### src/rtl/rv32i_pkg.sv
// Shared encodings for the RV32I multicycle control path: ALU codes, opcodes,
// immediate formats, writeback sources and controller states.
package rv32i_pkg;

  localparam logic [3:0] ALU_ADD    = 4'b0000;
  localparam logic [3:0] ALU_SUB    = 4'b0001;
  localparam logic [3:0] ALU_AND    = 4'b0010;
  localparam logic [3:0] ALU_OR     = 4'b0011;
  localparam logic [3:0] ALU_XOR    = 4'b0100;
  localparam logic [3:0] ALU_SRL    = 4'b0101;
  localparam logic [3:0] ALU_SRA    = 4'b0110;
  localparam logic [3:0] ALU_SLL    = 4'b0111;
  localparam logic [3:0] ALU_SLT    = 4'b1000;
  localparam logic [3:0] ALU_SLTU   = 4'b1001;
  localparam logic [3:0] ALU_PASS_B = 4'b1110;
  localparam logic [3:0] ALU_PASS_A = 4'b1111;

  localparam logic [6:0] OPC_LUI    = 7'b0110111;
  localparam logic [6:0] OPC_AUIPC  = 7'b0010111;
  localparam logic [6:0] OPC_JAL    = 7'b1101111;
  localparam logic [6:0] OPC_JALR   = 7'b1100111;
  localparam logic [6:0] OPC_BRANCH = 7'b1100011;
  localparam logic [6:0] OPC_LOAD   = 7'b0000011;
  localparam logic [6:0] OPC_STORE  = 7'b0100011;
  localparam logic [6:0] OPC_OPIMM  = 7'b0010011;
  localparam logic [6:0] OPC_OP     = 7'b0110011;

  typedef enum logic [2:0] {
    IMM_I = 3'd0,
    IMM_S = 3'd1,
    IMM_B = 3'd2,
    IMM_U = 3'd3,
    IMM_J = 3'd4
  } imm_type_e;

  typedef enum logic [1:0] {
    WB_ALU = 2'b00,
    WB_MEM = 2'b01,
    WB_PC4 = 2'b10
  } wb_sel_e;

  typedef enum logic [2:0] {
    S_FETCH  = 3'd0,
    S_DECODE = 3'd1,
    S_EXEC   = 3'd2,
    S_MEM    = 3'd3,
    S_WB     = 3'd4,
    S_TRAP   = 3'd5
  } state_e;

endpackage

### src/rtl/rv32i_alu_decode.sv
// Combinational ALU-operation decode from opcode/funct3/funct7[5], flagging
// funct3 and funct7[5] combinations that fall outside the RV32I base set.
module rv32i_alu_decode
  import rv32i_pkg::*;
(
  input  logic [6:0] opcode,
  input  logic [2:0] funct3,
  input  logic       funct7_b5,
  output logic [3:0] alusel,
  output logic       illegal
);

  always_comb begin
    alusel  = ALU_ADD;
    illegal = 1'b0;
    case (opcode)
      OPC_OP, OPC_OPIMM: begin
        case (funct3)
          3'b000: alusel = (opcode == OPC_OP && funct7_b5) ? ALU_SUB : ALU_ADD;
          3'b001: begin
            alusel  = ALU_SLL;
            illegal = funct7_b5;
          end
          3'b010: alusel = ALU_SLT;
          3'b011: alusel = ALU_SLTU;
          3'b100: alusel = ALU_XOR;
          3'b101: alusel = funct7_b5 ? ALU_SRA : ALU_SRL;
          3'b110: alusel = ALU_OR;
          3'b111: alusel = ALU_AND;
        endcase
        // Register-register ops only accept funct7[5] on ADD/SUB and SRL/SRA
        if (opcode == OPC_OP && funct7_b5 && funct3 != 3'b000 && funct3 != 3'b101)
          illegal = 1'b1;
      end
      OPC_LUI:             alusel  = ALU_PASS_B;
      OPC_AUIPC, OPC_JAL:  alusel  = ALU_ADD;
      OPC_JALR:            illegal = (funct3 != 3'b000);
      OPC_BRANCH:          illegal = (funct3 == 3'b010) || (funct3 == 3'b011);
      OPC_LOAD:            illegal = (funct3 == 3'b011) || (funct3 == 3'b110) || (funct3 == 3'b111);
      OPC_STORE:           illegal = funct3[2] || (funct3 == 3'b011);
      default:             illegal = 1'b1;
    endcase
  end

endmodule

### src/rtl/rv32i_multicycle_ctrl.sv
// Multicycle RV32I controller: sequences FETCH/DECODE/EXEC/MEM/WB, drives all
// datapath strobes and selects, counts retired instructions and traps on faults.
module rv32i_multicycle_ctrl
  import rv32i_pkg::*;
#(
  parameter int TIMEOUT_CYCLES = 0,
  parameter int INSTRET_W      = 32
) (
  input  logic                 clk,
  input  logic                 rst_n,
  input  logic [31:0]          instr,
  input  logic                 imem_ack,
  input  logic                 dmem_ack,
  input  logic                 br_taken,
  output logic                 imem_req,
  output logic                 ir_we,
  output logic [3:0]           alusel,
  output logic                 sel_a,
  output logic                 sel_b,
  output logic [2:0]           imm_type,
  output logic                 reg_we,
  output logic [1:0]           wb_sel,
  output logic                 pc_we,
  output logic                 pc_sel,
  output logic                 dmem_req,
  output logic                 dmem_we,
  output logic                 illegal,
  output logic [INSTRET_W-1:0] instret
);

  localparam logic [31:0] TO_LAST = 32'(TIMEOUT_CYCLES - 1);

  state_e                 state_reg;
  logic                   illegal_reg;
  logic [INSTRET_W-1:0]   instret_reg;
  logic [31:0]            wait_cnt_reg;

  logic [6:0] opcode;
  logic [2:0] funct3;
  logic       is_op, is_opimm, is_lui, is_auipc, is_jal, is_jalr;
  logic       is_branch, is_load, is_store;
  logic [3:0] dec_alusel;
  logic       dec_bad_funct;
  logic       funct7_rsvd;
  logic       dec_illegal;
  logic       timeout_hit;
  logic       retire;
  logic       unused_instr_bits;

  assign opcode    = instr[6:0];
  assign funct3    = instr[14:12];
  assign is_op     = (opcode == OPC_OP);
  assign is_opimm  = (opcode == OPC_OPIMM);
  assign is_lui    = (opcode == OPC_LUI);
  assign is_auipc  = (opcode == OPC_AUIPC);
  assign is_jal    = (opcode == OPC_JAL);
  assign is_jalr   = (opcode == OPC_JALR);
  assign is_branch = (opcode == OPC_BRANCH);
  assign is_load   = (opcode == OPC_LOAD);
  assign is_store  = (opcode == OPC_STORE);

  // Register numbers are consumed by the datapath, not by the controller
  assign unused_instr_bits = ^{instr[24:15], instr[11:7]};

  rv32i_alu_decode u_alu_decode (
    .opcode    (opcode),
    .funct3    (funct3),
    .funct7_b5 (instr[30]),
    .alusel    (dec_alusel),
    .illegal   (dec_bad_funct)
  );

  // Every funct7 bit except bit 5 must be zero wherever funct7 is meaningful
  assign funct7_rsvd = |{instr[31], instr[29:25]};
  assign dec_illegal = dec_bad_funct |
                       (funct7_rsvd & (is_op | (is_opimm & (funct3 == 3'b001 || funct3 == 3'b101))));

  assign timeout_hit = (TIMEOUT_CYCLES > 0) && (wait_cnt_reg == TO_LAST);

  always_comb begin
    imm_type = IMM_I;
    if (is_store)                imm_type = IMM_S;
    else if (is_branch)          imm_type = IMM_B;
    else if (is_lui || is_auipc) imm_type = IMM_U;
    else if (is_jal)             imm_type = IMM_J;
  end

  always_comb begin
    imem_req = 1'b0;
    ir_we    = 1'b0;
    alusel   = ALU_ADD;
    sel_a    = 1'b0;
    sel_b    = 1'b0;
    reg_we   = 1'b0;
    wb_sel   = WB_ALU;
    pc_we    = 1'b0;
    pc_sel   = 1'b0;
    dmem_req = 1'b0;
    dmem_we  = 1'b0;
    retire   = 1'b0;
    // Requests are forced low while reset is held, independent of the clock
    if (rst_n) begin
      case (state_reg)
        S_FETCH: begin
          imem_req = 1'b1;
          ir_we    = imem_ack;
        end
        S_EXEC: begin
          alusel = dec_alusel;
          sel_a  = is_auipc | is_jal | is_branch;
          sel_b  = ~is_op;
          if (is_branch) begin
            pc_we  = 1'b1;
            pc_sel = br_taken;
            retire = 1'b1;
          end
        end
        S_MEM: begin
          dmem_req = 1'b1;
          dmem_we  = is_store;
          if (dmem_ack && is_store) begin
            pc_we  = 1'b1;
            retire = 1'b1;
          end
        end
        S_WB: begin
          reg_we = 1'b1;
          if (is_load)                wb_sel = WB_MEM;
          else if (is_jal || is_jalr) wb_sel = WB_PC4;
          pc_we  = 1'b1;
          pc_sel = is_jal | is_jalr;
          retire = 1'b1;
        end
        default: ;
      endcase
    end
  end

  always_ff @(posedge clk or negedge rst_n) begin
    if (!rst_n) begin
      state_reg    <= S_FETCH;
      illegal_reg  <= 1'b0;
      instret_reg  <= '0;
      wait_cnt_reg <= '0;
    end else begin
      if (retire)
        instret_reg <= instret_reg + INSTRET_W'(1);
      case (state_reg)
        S_FETCH: begin
          if (imem_ack) begin
            state_reg    <= S_DECODE;
            wait_cnt_reg <= '0;
          end else if (timeout_hit) begin
            state_reg   <= S_TRAP;
            illegal_reg <= 1'b1;
          end else begin
            wait_cnt_reg <= wait_cnt_reg + 32'd1;
          end
        end
        S_DECODE: begin
          if (dec_illegal) begin
            state_reg   <= S_TRAP;
            illegal_reg <= 1'b1;
          end else begin
            state_reg <= S_EXEC;
          end
        end
        S_EXEC: begin
          if (is_branch)                 state_reg <= S_FETCH;
          else if (is_load || is_store)  state_reg <= S_MEM;
          else                           state_reg <= S_WB;
        end
        S_MEM: begin
          if (dmem_ack) begin
            state_reg    <= is_load ? S_WB : S_FETCH;
            wait_cnt_reg <= '0;
          end else if (timeout_hit) begin
            state_reg   <= S_TRAP;
            illegal_reg <= 1'b1;
          end else begin
            wait_cnt_reg <= wait_cnt_reg + 32'd1;
          end
        end
        S_WB:    state_reg <= S_FETCH;
        S_TRAP:  state_reg <= S_TRAP;
        default: state_reg <= S_FETCH;
      endcase
    end
  end

  assign illegal = illegal_reg;
  assign instret = instret_reg;

endmodule
### config.mk
export PLATFORM = ihp-sg13g2
export DESIGN_NAME = rv32i_multicycle_ctrl
export DESIGN_NICKNAME = d
export VERILOG_FILES = /design/src/rtl/rv32i_pkg.sv /design/src/rtl/rv32i_alu_decode.sv /design/src/rtl/rv32i_multicycle_ctrl.sv
export SDC_FILE = /design/constraint.sdc
export NUM_CORES = 1
export LEC_CHECK = 0
export ABC_AREA = 1
export BUFFER_PORTS_ARGS = -buffer_cell sg13g2_buf_2
export CAP_MARGIN = 25
export CELL_PAD_IN_SITES_DETAIL_PLACEMENT = 1
export CELL_PAD_IN_SITES_GLOBAL_PLACEMENT = 1
export CORE_ASPECT_RATIO = 0.8
export CORE_UTILIZATION = 38
export DETAILED_ROUTE_END_ITERATION = 8
export PLACE_DENSITY_LB_ADDON = 0.1
export SLEW_MARGIN = 20
export SYNTH_ARGS = -nofsm -noshare
export SYNTH_HDL_FRONTEND = slang
export SYNTH_SLANG_ARGS = --single-unit
export TNS_END_PERCENT = 100
### constraint.sdc
create_clock -name clk -period 2.3 [get_ports clk]
set_input_delay 0.46 -clock clk [delete_from_list [all_inputs] [get_ports clk]]
set_output_delay 0.46 -clock clk [all_outputs]
set_load 0.005 [all_outputs]
==> impl_metrics.toml, run 1 <==
[outcome]
status = "finished, final reports clean"

[clock_network]
cts_tree = "done"
clk-insertion-delay-late_ps = 220
clock-root-buffer = "buf_4"
postCtsSetupBuffers = 0
cts_hold_repair.buffers = 0
clk_path_buf_depth = 2
clk_pin_slew_ps = 40
htreeDepth = 3
cts_made_buffers = 9
cts.sinks = 36
post_cts_resize_count = 0

[yosys]
netlist_instances = 247
synth_area_per_cell_sq_um = 14.8
ys_types = 24
ys_ff_latch = 36
ys_seq_area_share_pct = 48.1
ys_warn_count = 1
syn_area_sq_um = 3660
synthesis.nets = 284

[pwr]
clkPwrFrac_pct = 20.3
combPwrFrac_pct = 13.5
p_switching_mw = 0.282
p_per_area_nw_per_um2 = 314
power.leakage_nw = 271
p_int_mw = 1.15
peakVddDrop_v = 0.00282
switching_share_pct = 19.7
seqPwrFrac_pct = 66.3

[setup_path]
reg2regPathDepth = 11
path_max_fanout = 3
crit_required_ps = 1840
startpoint_type = "input pin"
critPathKind = "input pin to output port"
crit_path_end_kind = "output port"
reg2reg_from = "state_reg[1]"
rrSetupSlack_ps = 470
regToRegEndpoint = "instret[29]"
cp.arrival_ps = 1520

[route]
wl_per_cell_um = 24.0
totalWireLength_um = 8250
first_iter_violations = 62
num_vias = 1869
detail-route-antenna-nets = 0
drc = 0
drtPass1Iterations = 4
viasPerCell = 5.43

[sta]
min_period_ps = 1980
drv_fanout = 0
hold_violations = 0
worst_clock_skew_ps = 3.22
maxSlewViolCount = 0
rsz0062_at_grt = "no"
slew_headroom_pct = 90.7
worst-slew-pin-transition_ps = 233
tns_ps = 0
holdWs_ps = 277
setup_viol_count_final = 0
fin_crit_sh_pct = 86.0
max_freq_mhz = 506

[hold_path]
min_from = "instret[31]"
whs_path_depth = 1
hold_class = "register to register"
holdPathEnd = "instret[31]"

[floorplanning]
io-pin-count = 88
die_h_um = 123
die-width_um = 145
rows = 22
start_util_pct = 40.3
core_area_sq_um = 9100
dieArea_sq_um = 17800
taps = 0

[global_routing]
grt_pass1_vias = 2099
antenna_found_initial = 0
grt_usage_pct = 6.41
grt_max_degree = 9
grt_overflow = 0
grt_first_pass_wirelength_um = 13000

[layout]
regArea_sq_um = 1760
final_common_cell = "buf_2"
syn2layout_area_growth_pct = 24.4
largest_reg_flops = 32
num_antenna_cells = 0
multiInputGateArea_sq_um = 1670
fin_nets = 379
layout_common_cells = "72 x buf_2, 41 x inv_1, 36 x dfrbpq_1"
drive_gt1_share_pct = 27.9
nFillCells = 675

[place]
place_congestion = 0.488
numPortBuffers = 72
dp_hpwl_um = 7010

[run]
maxCapViolCount = 0
synthesized netlist by cell type (all sizes together):
master	n	area, sq um
inv	40	223
dfrbpq	36	1760
nor2	33	247
nand2	31	236
nor3	18	214
xnor2	15	218
a21oi	13	118
nand3	13	118
nand4	11	120
nor4	7	76.2
xor2	7	102
nand2b	5	45.4
nor2b	5	45.4
a21o	4	50.8
o21ai	3	27.2
a22oi	2	21.7
and2	1	9.07
buf	1	7.26
nand3b	1	12.7
or2	1	9.07
logic make-up (layout without fill, tap and decap cells):
logic type	Yosys count	in the layout	share of synthesized area, %
buf+inv	41	138	6.29
flops	36	36	48.1
xor+xnor	22	22	8.72
compound gates	22	22	5.94
simple gates	126	126	30.9
layout make-up:
cell class / count / share of cell area, %
Sequential cell: 36 / 38.7
Multi-Input combinational cell: 170 / 36.6
Timing Repair Buffer: 85 / 16.4
Inverter: 40 / 4.90
Clock buffer: 9 / 2.87
Clock inverter: 4 / 0.478
worst max path at each step:
| stage | start | end | slack, ps | depth (start not counted) |
|---|---|---|---|---|
| after floorplan | instr[3] | instret[28] | 370 | 13 |
| after global placement | instr[3] | instret[28] | 160 | 14 |
| after detailed placement | instr[3] | instret[29] | 130 | 15 |
| after CTS | instr[3] | alusel[0] | 340 | 11 |
| after global routing | instr[3] | instret[28] | 150 | 14 |
| final | instr[3] | alusel[0] | 320 | 11 |
per-layer routing:
| metal | vias up | global-route usage [%] | wire [um] |
|---|---|---|---|
| Metal1 | 1029 | - | - |
| Metal2 | 831 | 14.8 | 4270 |
| Metal3 | 9 | 11.2 | 3940 |
| Metal4 | 0 | 0 | 35 |
| Metal5 | - | 0 | 0 |
power groups by stage:
stage / combinational, mW / clock, mW / sequential, mW
2_1_floorplan: 0.102 / 0 / 0.951
3_3_place_gp: 0.191 / 0 / 0.953
3_5_place_dp: 0.196 / 0 / 0.958
4_1_cts: 0.198 / 0.301 / 0.947
5_1_grt: 0.219 / 0.326 / 0.952
6_report: 0.192 / 0.289 / 0.947
through the flow:
stage | area, sq um | util [%] | worst slack (ps) | total power, mW | cells
detailed placement | 4400 | 48.4 | 135 | 1.15 | 331
finish | 4560 | 50.1 | 323 | 1.43 | 344
global placement | 4400 | 48.4 | 165 | 1.14 | 331
floorplan | 3660 | - | 374 | 1.05 | 247
CTS | 4560 | 50.1 | 338 | 1.45 | 344
global route | 4560 | 50.1 | 152 | 1.50 | 344
critical path, cell delays in order:
cell and delay, ps:
buf_2 70, inv_2 30, nand3_1 150, nor2_2 120, inv_1 60, nor3_1 130, inv_1 100, nor2_1 100
nand4_1 110, a21oi_1 90, buf_2 90
(Power assumes the default switching activity.)
==> run 2, diff against run 1 <==
Settings changed: ABC_AREA 1 to unset, CORE_UTILIZATION 38 to 39.
==> run 2 against run 1 <==
Against the previous run: synthesized area increased by 8.1%; cell count is 2.6% higher; sequential power down 1%; power decreased by 0.63%; sequential cell count did not move; clock skew rose by 2.4 ps; largest power group unchanged; die area increased by 3.9%.
==> impl_metrics.toml, run 2 <==
[route]
totalWireLength_um = 9600
wl_per_cell_um = 27.2
detail-route-antenna-nets = 0
drc = 0
num_vias = 2091
drtPass1Iterations = 4
first_iter_violations = 72
viasPerCell = 5.92

[pwr]
peakVddDrop_v = 0.00626
power.leakage_nw = 296
power_mw = 1.42
p_per_area_nw_per_um2 = 294

[sta]
worst-slew-pin-transition_ps = 333
min_period_ps = 1960
setup_viol_count_final = 0
max_freq_mhz = 511
maxSlewViolCount = 0
fin_crit_sh_pct = 85.0
slew_headroom_pct = 86.7
drv_fanout = 0
tns_ps = 0
worst_clock_skew_ps = 5.64
hold_violations = 0
rsz0062_at_grt = "no"

[setup_path]
crit_path_end_kind = "output port"
cp.arrival_ps = 1500
startpoint_type = "input pin"
crit_required_ps = 1840
path_max_fanout = 6
critPathKind = "input pin to output port"

[layout]
nFillCells = 700
final_common_cell = "buf_2"
num_antenna_cells = 0
syn2layout_area_growth_pct = 22.0
largest_reg_flops = 32
layout_common_cells = "73 x buf_2, 36 x dfrbpq_1, 23 x nor2_1"
drive_gt1_share_pct = 24.1
fin_nets = 388

[yosys]
synth_top_cell_by_area = "dfrbpq_1"
synthMuxAreaShare_pct = 0
synth_most_common_cell = "dfrbpq_1"
yosys.area_share.simple_pct = 31.2
syn_area_sq_um = 3960
yosys.area_share.xor_xnor_pct = 11.7
ys_top_cells_by_area = "dfrbpq_1 45%, xnor2_1 6.6%, xor2_1 5.1%, nor3_1 4.6%, nor2_1 4.2%"
netlist_instances = 259
synth_area_per_cell_sq_um = 15.3
synthesis.nets = 296
synth_comb_area_leader = "simple AND/OR/NAND/NOR gates"
synth_ff_type = "dfrbpq_1"
synth_compound_area_share_pct = 8.70
ys_seq_area_share_pct = 44.5
ys_warn_count = 1
synth_common_cells = "36 x dfrbpq_1, 23 x nor2_1, 20 x nor3_1"
ys_types = 26
ys_ff_latch = 36
synth_top_cell_area_share_pct = 44.5

[clock_network]
cts_tree = "done"
cts.sinks = 36
clk-insertion-delay-late_ps = 230
cts_made_buffers = 9
postCtsSetupBuffers = 0
clock-root-buffer = "buf_4"
clk_path_buf_depth = 2
clk_pin_slew_ps = 40
post_cts_resize_count = 0
htreeDepth = 3
cts_hold_repair.buffers = 0

[run]
maxCapViolCount = 0

[floorplanning]
core_area_sq_um = 9770
start_util_pct = 40.5
die-width_um = 148
dieArea_sq_um = 18500
rows = 23
die_h_um = 125
io-pin-count = 88
taps = 0

[global_routing]
grt_usage_pct = 7.27
antenna_found_initial = 0
grt_max_degree = 9
grt_overflow = 0
grt_first_pass_wirelength_um = 15200
grt_pass1_vias = 2277

[place]
dp_hpwl_um = 7970
place_congestion = 0.517
numPortBuffers = 72

[outcome]
status = "finished, final reports clean"

[hold_path]
hold_class = "register to register"
[run 2: cell types whose count changed after synthesis, moves of 8 or more]
cell | previous run | this run
inv_1 | 37 | 17
o21ai_1 | 3 | 11
nand2_1 | 28 | 18
nor3_1 | 11 | 20
nor2_1 | 31 | 23
[run 2: worst paths after layout]
path	startpoint	end	slack, ps	cells past startpoint
max	rst_n	alusel[3]	340	6
min	illegal	illegal	290	1
max reg2reg	state_reg[0]	instret[31]	720	7
min reg2reg	illegal	illegal	290	1
max in group asynchronous	rst_n	instret[13]	1300	3
min in group asynchronous	rst_n	instret[9]	450	1
[run 2: metal layers]
metal	GRT usage [%]	wire, um	vias up
Metal5	0	0	-
Metal4	0	16	0
Metal3	12.9	4690	6
Metal2	16.6	4890	961
Metal1	-	-	1124
[run 2: kinds of logic (layout without fill, tap and decap cells)]
logic type / after synthesis / after routing
and+or+nand+nor: 132 / 132
DFF: 36 / 36
AOI/OAI and AO/OA: 34 / 34
xor gates and xnor gates: 32 / 32
buffers and inverters: 25 / 119
[run 2: final cells by class]
cell class / count / area (sq um) / share of cell area [%]
Clock buffer: 9 / 131 / 2.70
Timing Repair Buffer: 89 / 778 / 16.1
Inverter: 17 / 92.5 / 1.92
Multi-Input combinational cell: 198 / 2040 / 42.3
Clock inverter: 4 / 21.8 / 0.451
Sequential cell: 36 / 1760 / 36.5
[run 2: per-stage QoR]
stage	instances	setup WS (ps)	hold slack (ps)	area, sq um	util (%)
after CTS	353	342	293	4830	49.5
final	353	344	291	4830	49.5
after global placement	340	370	269	4680	47.9
after floorplan	259	635	263	3960	-
after detailed placement	340	345	280	4680	47.9
after global routing	353	232	302	4830	49.5
[run 2: critical path, cell delays in order]
cell      delay, ps
buf_2           100
nand3b_1        190
nor2_1          250
nand4_1         260
a21oi_1         130
buf_2           110
[run 2: where the power goes]
group          internal [mW]  switching [mW]
sequential             0.897          0.0404
clock                  0.148           0.144
combinational         0.0853           0.104
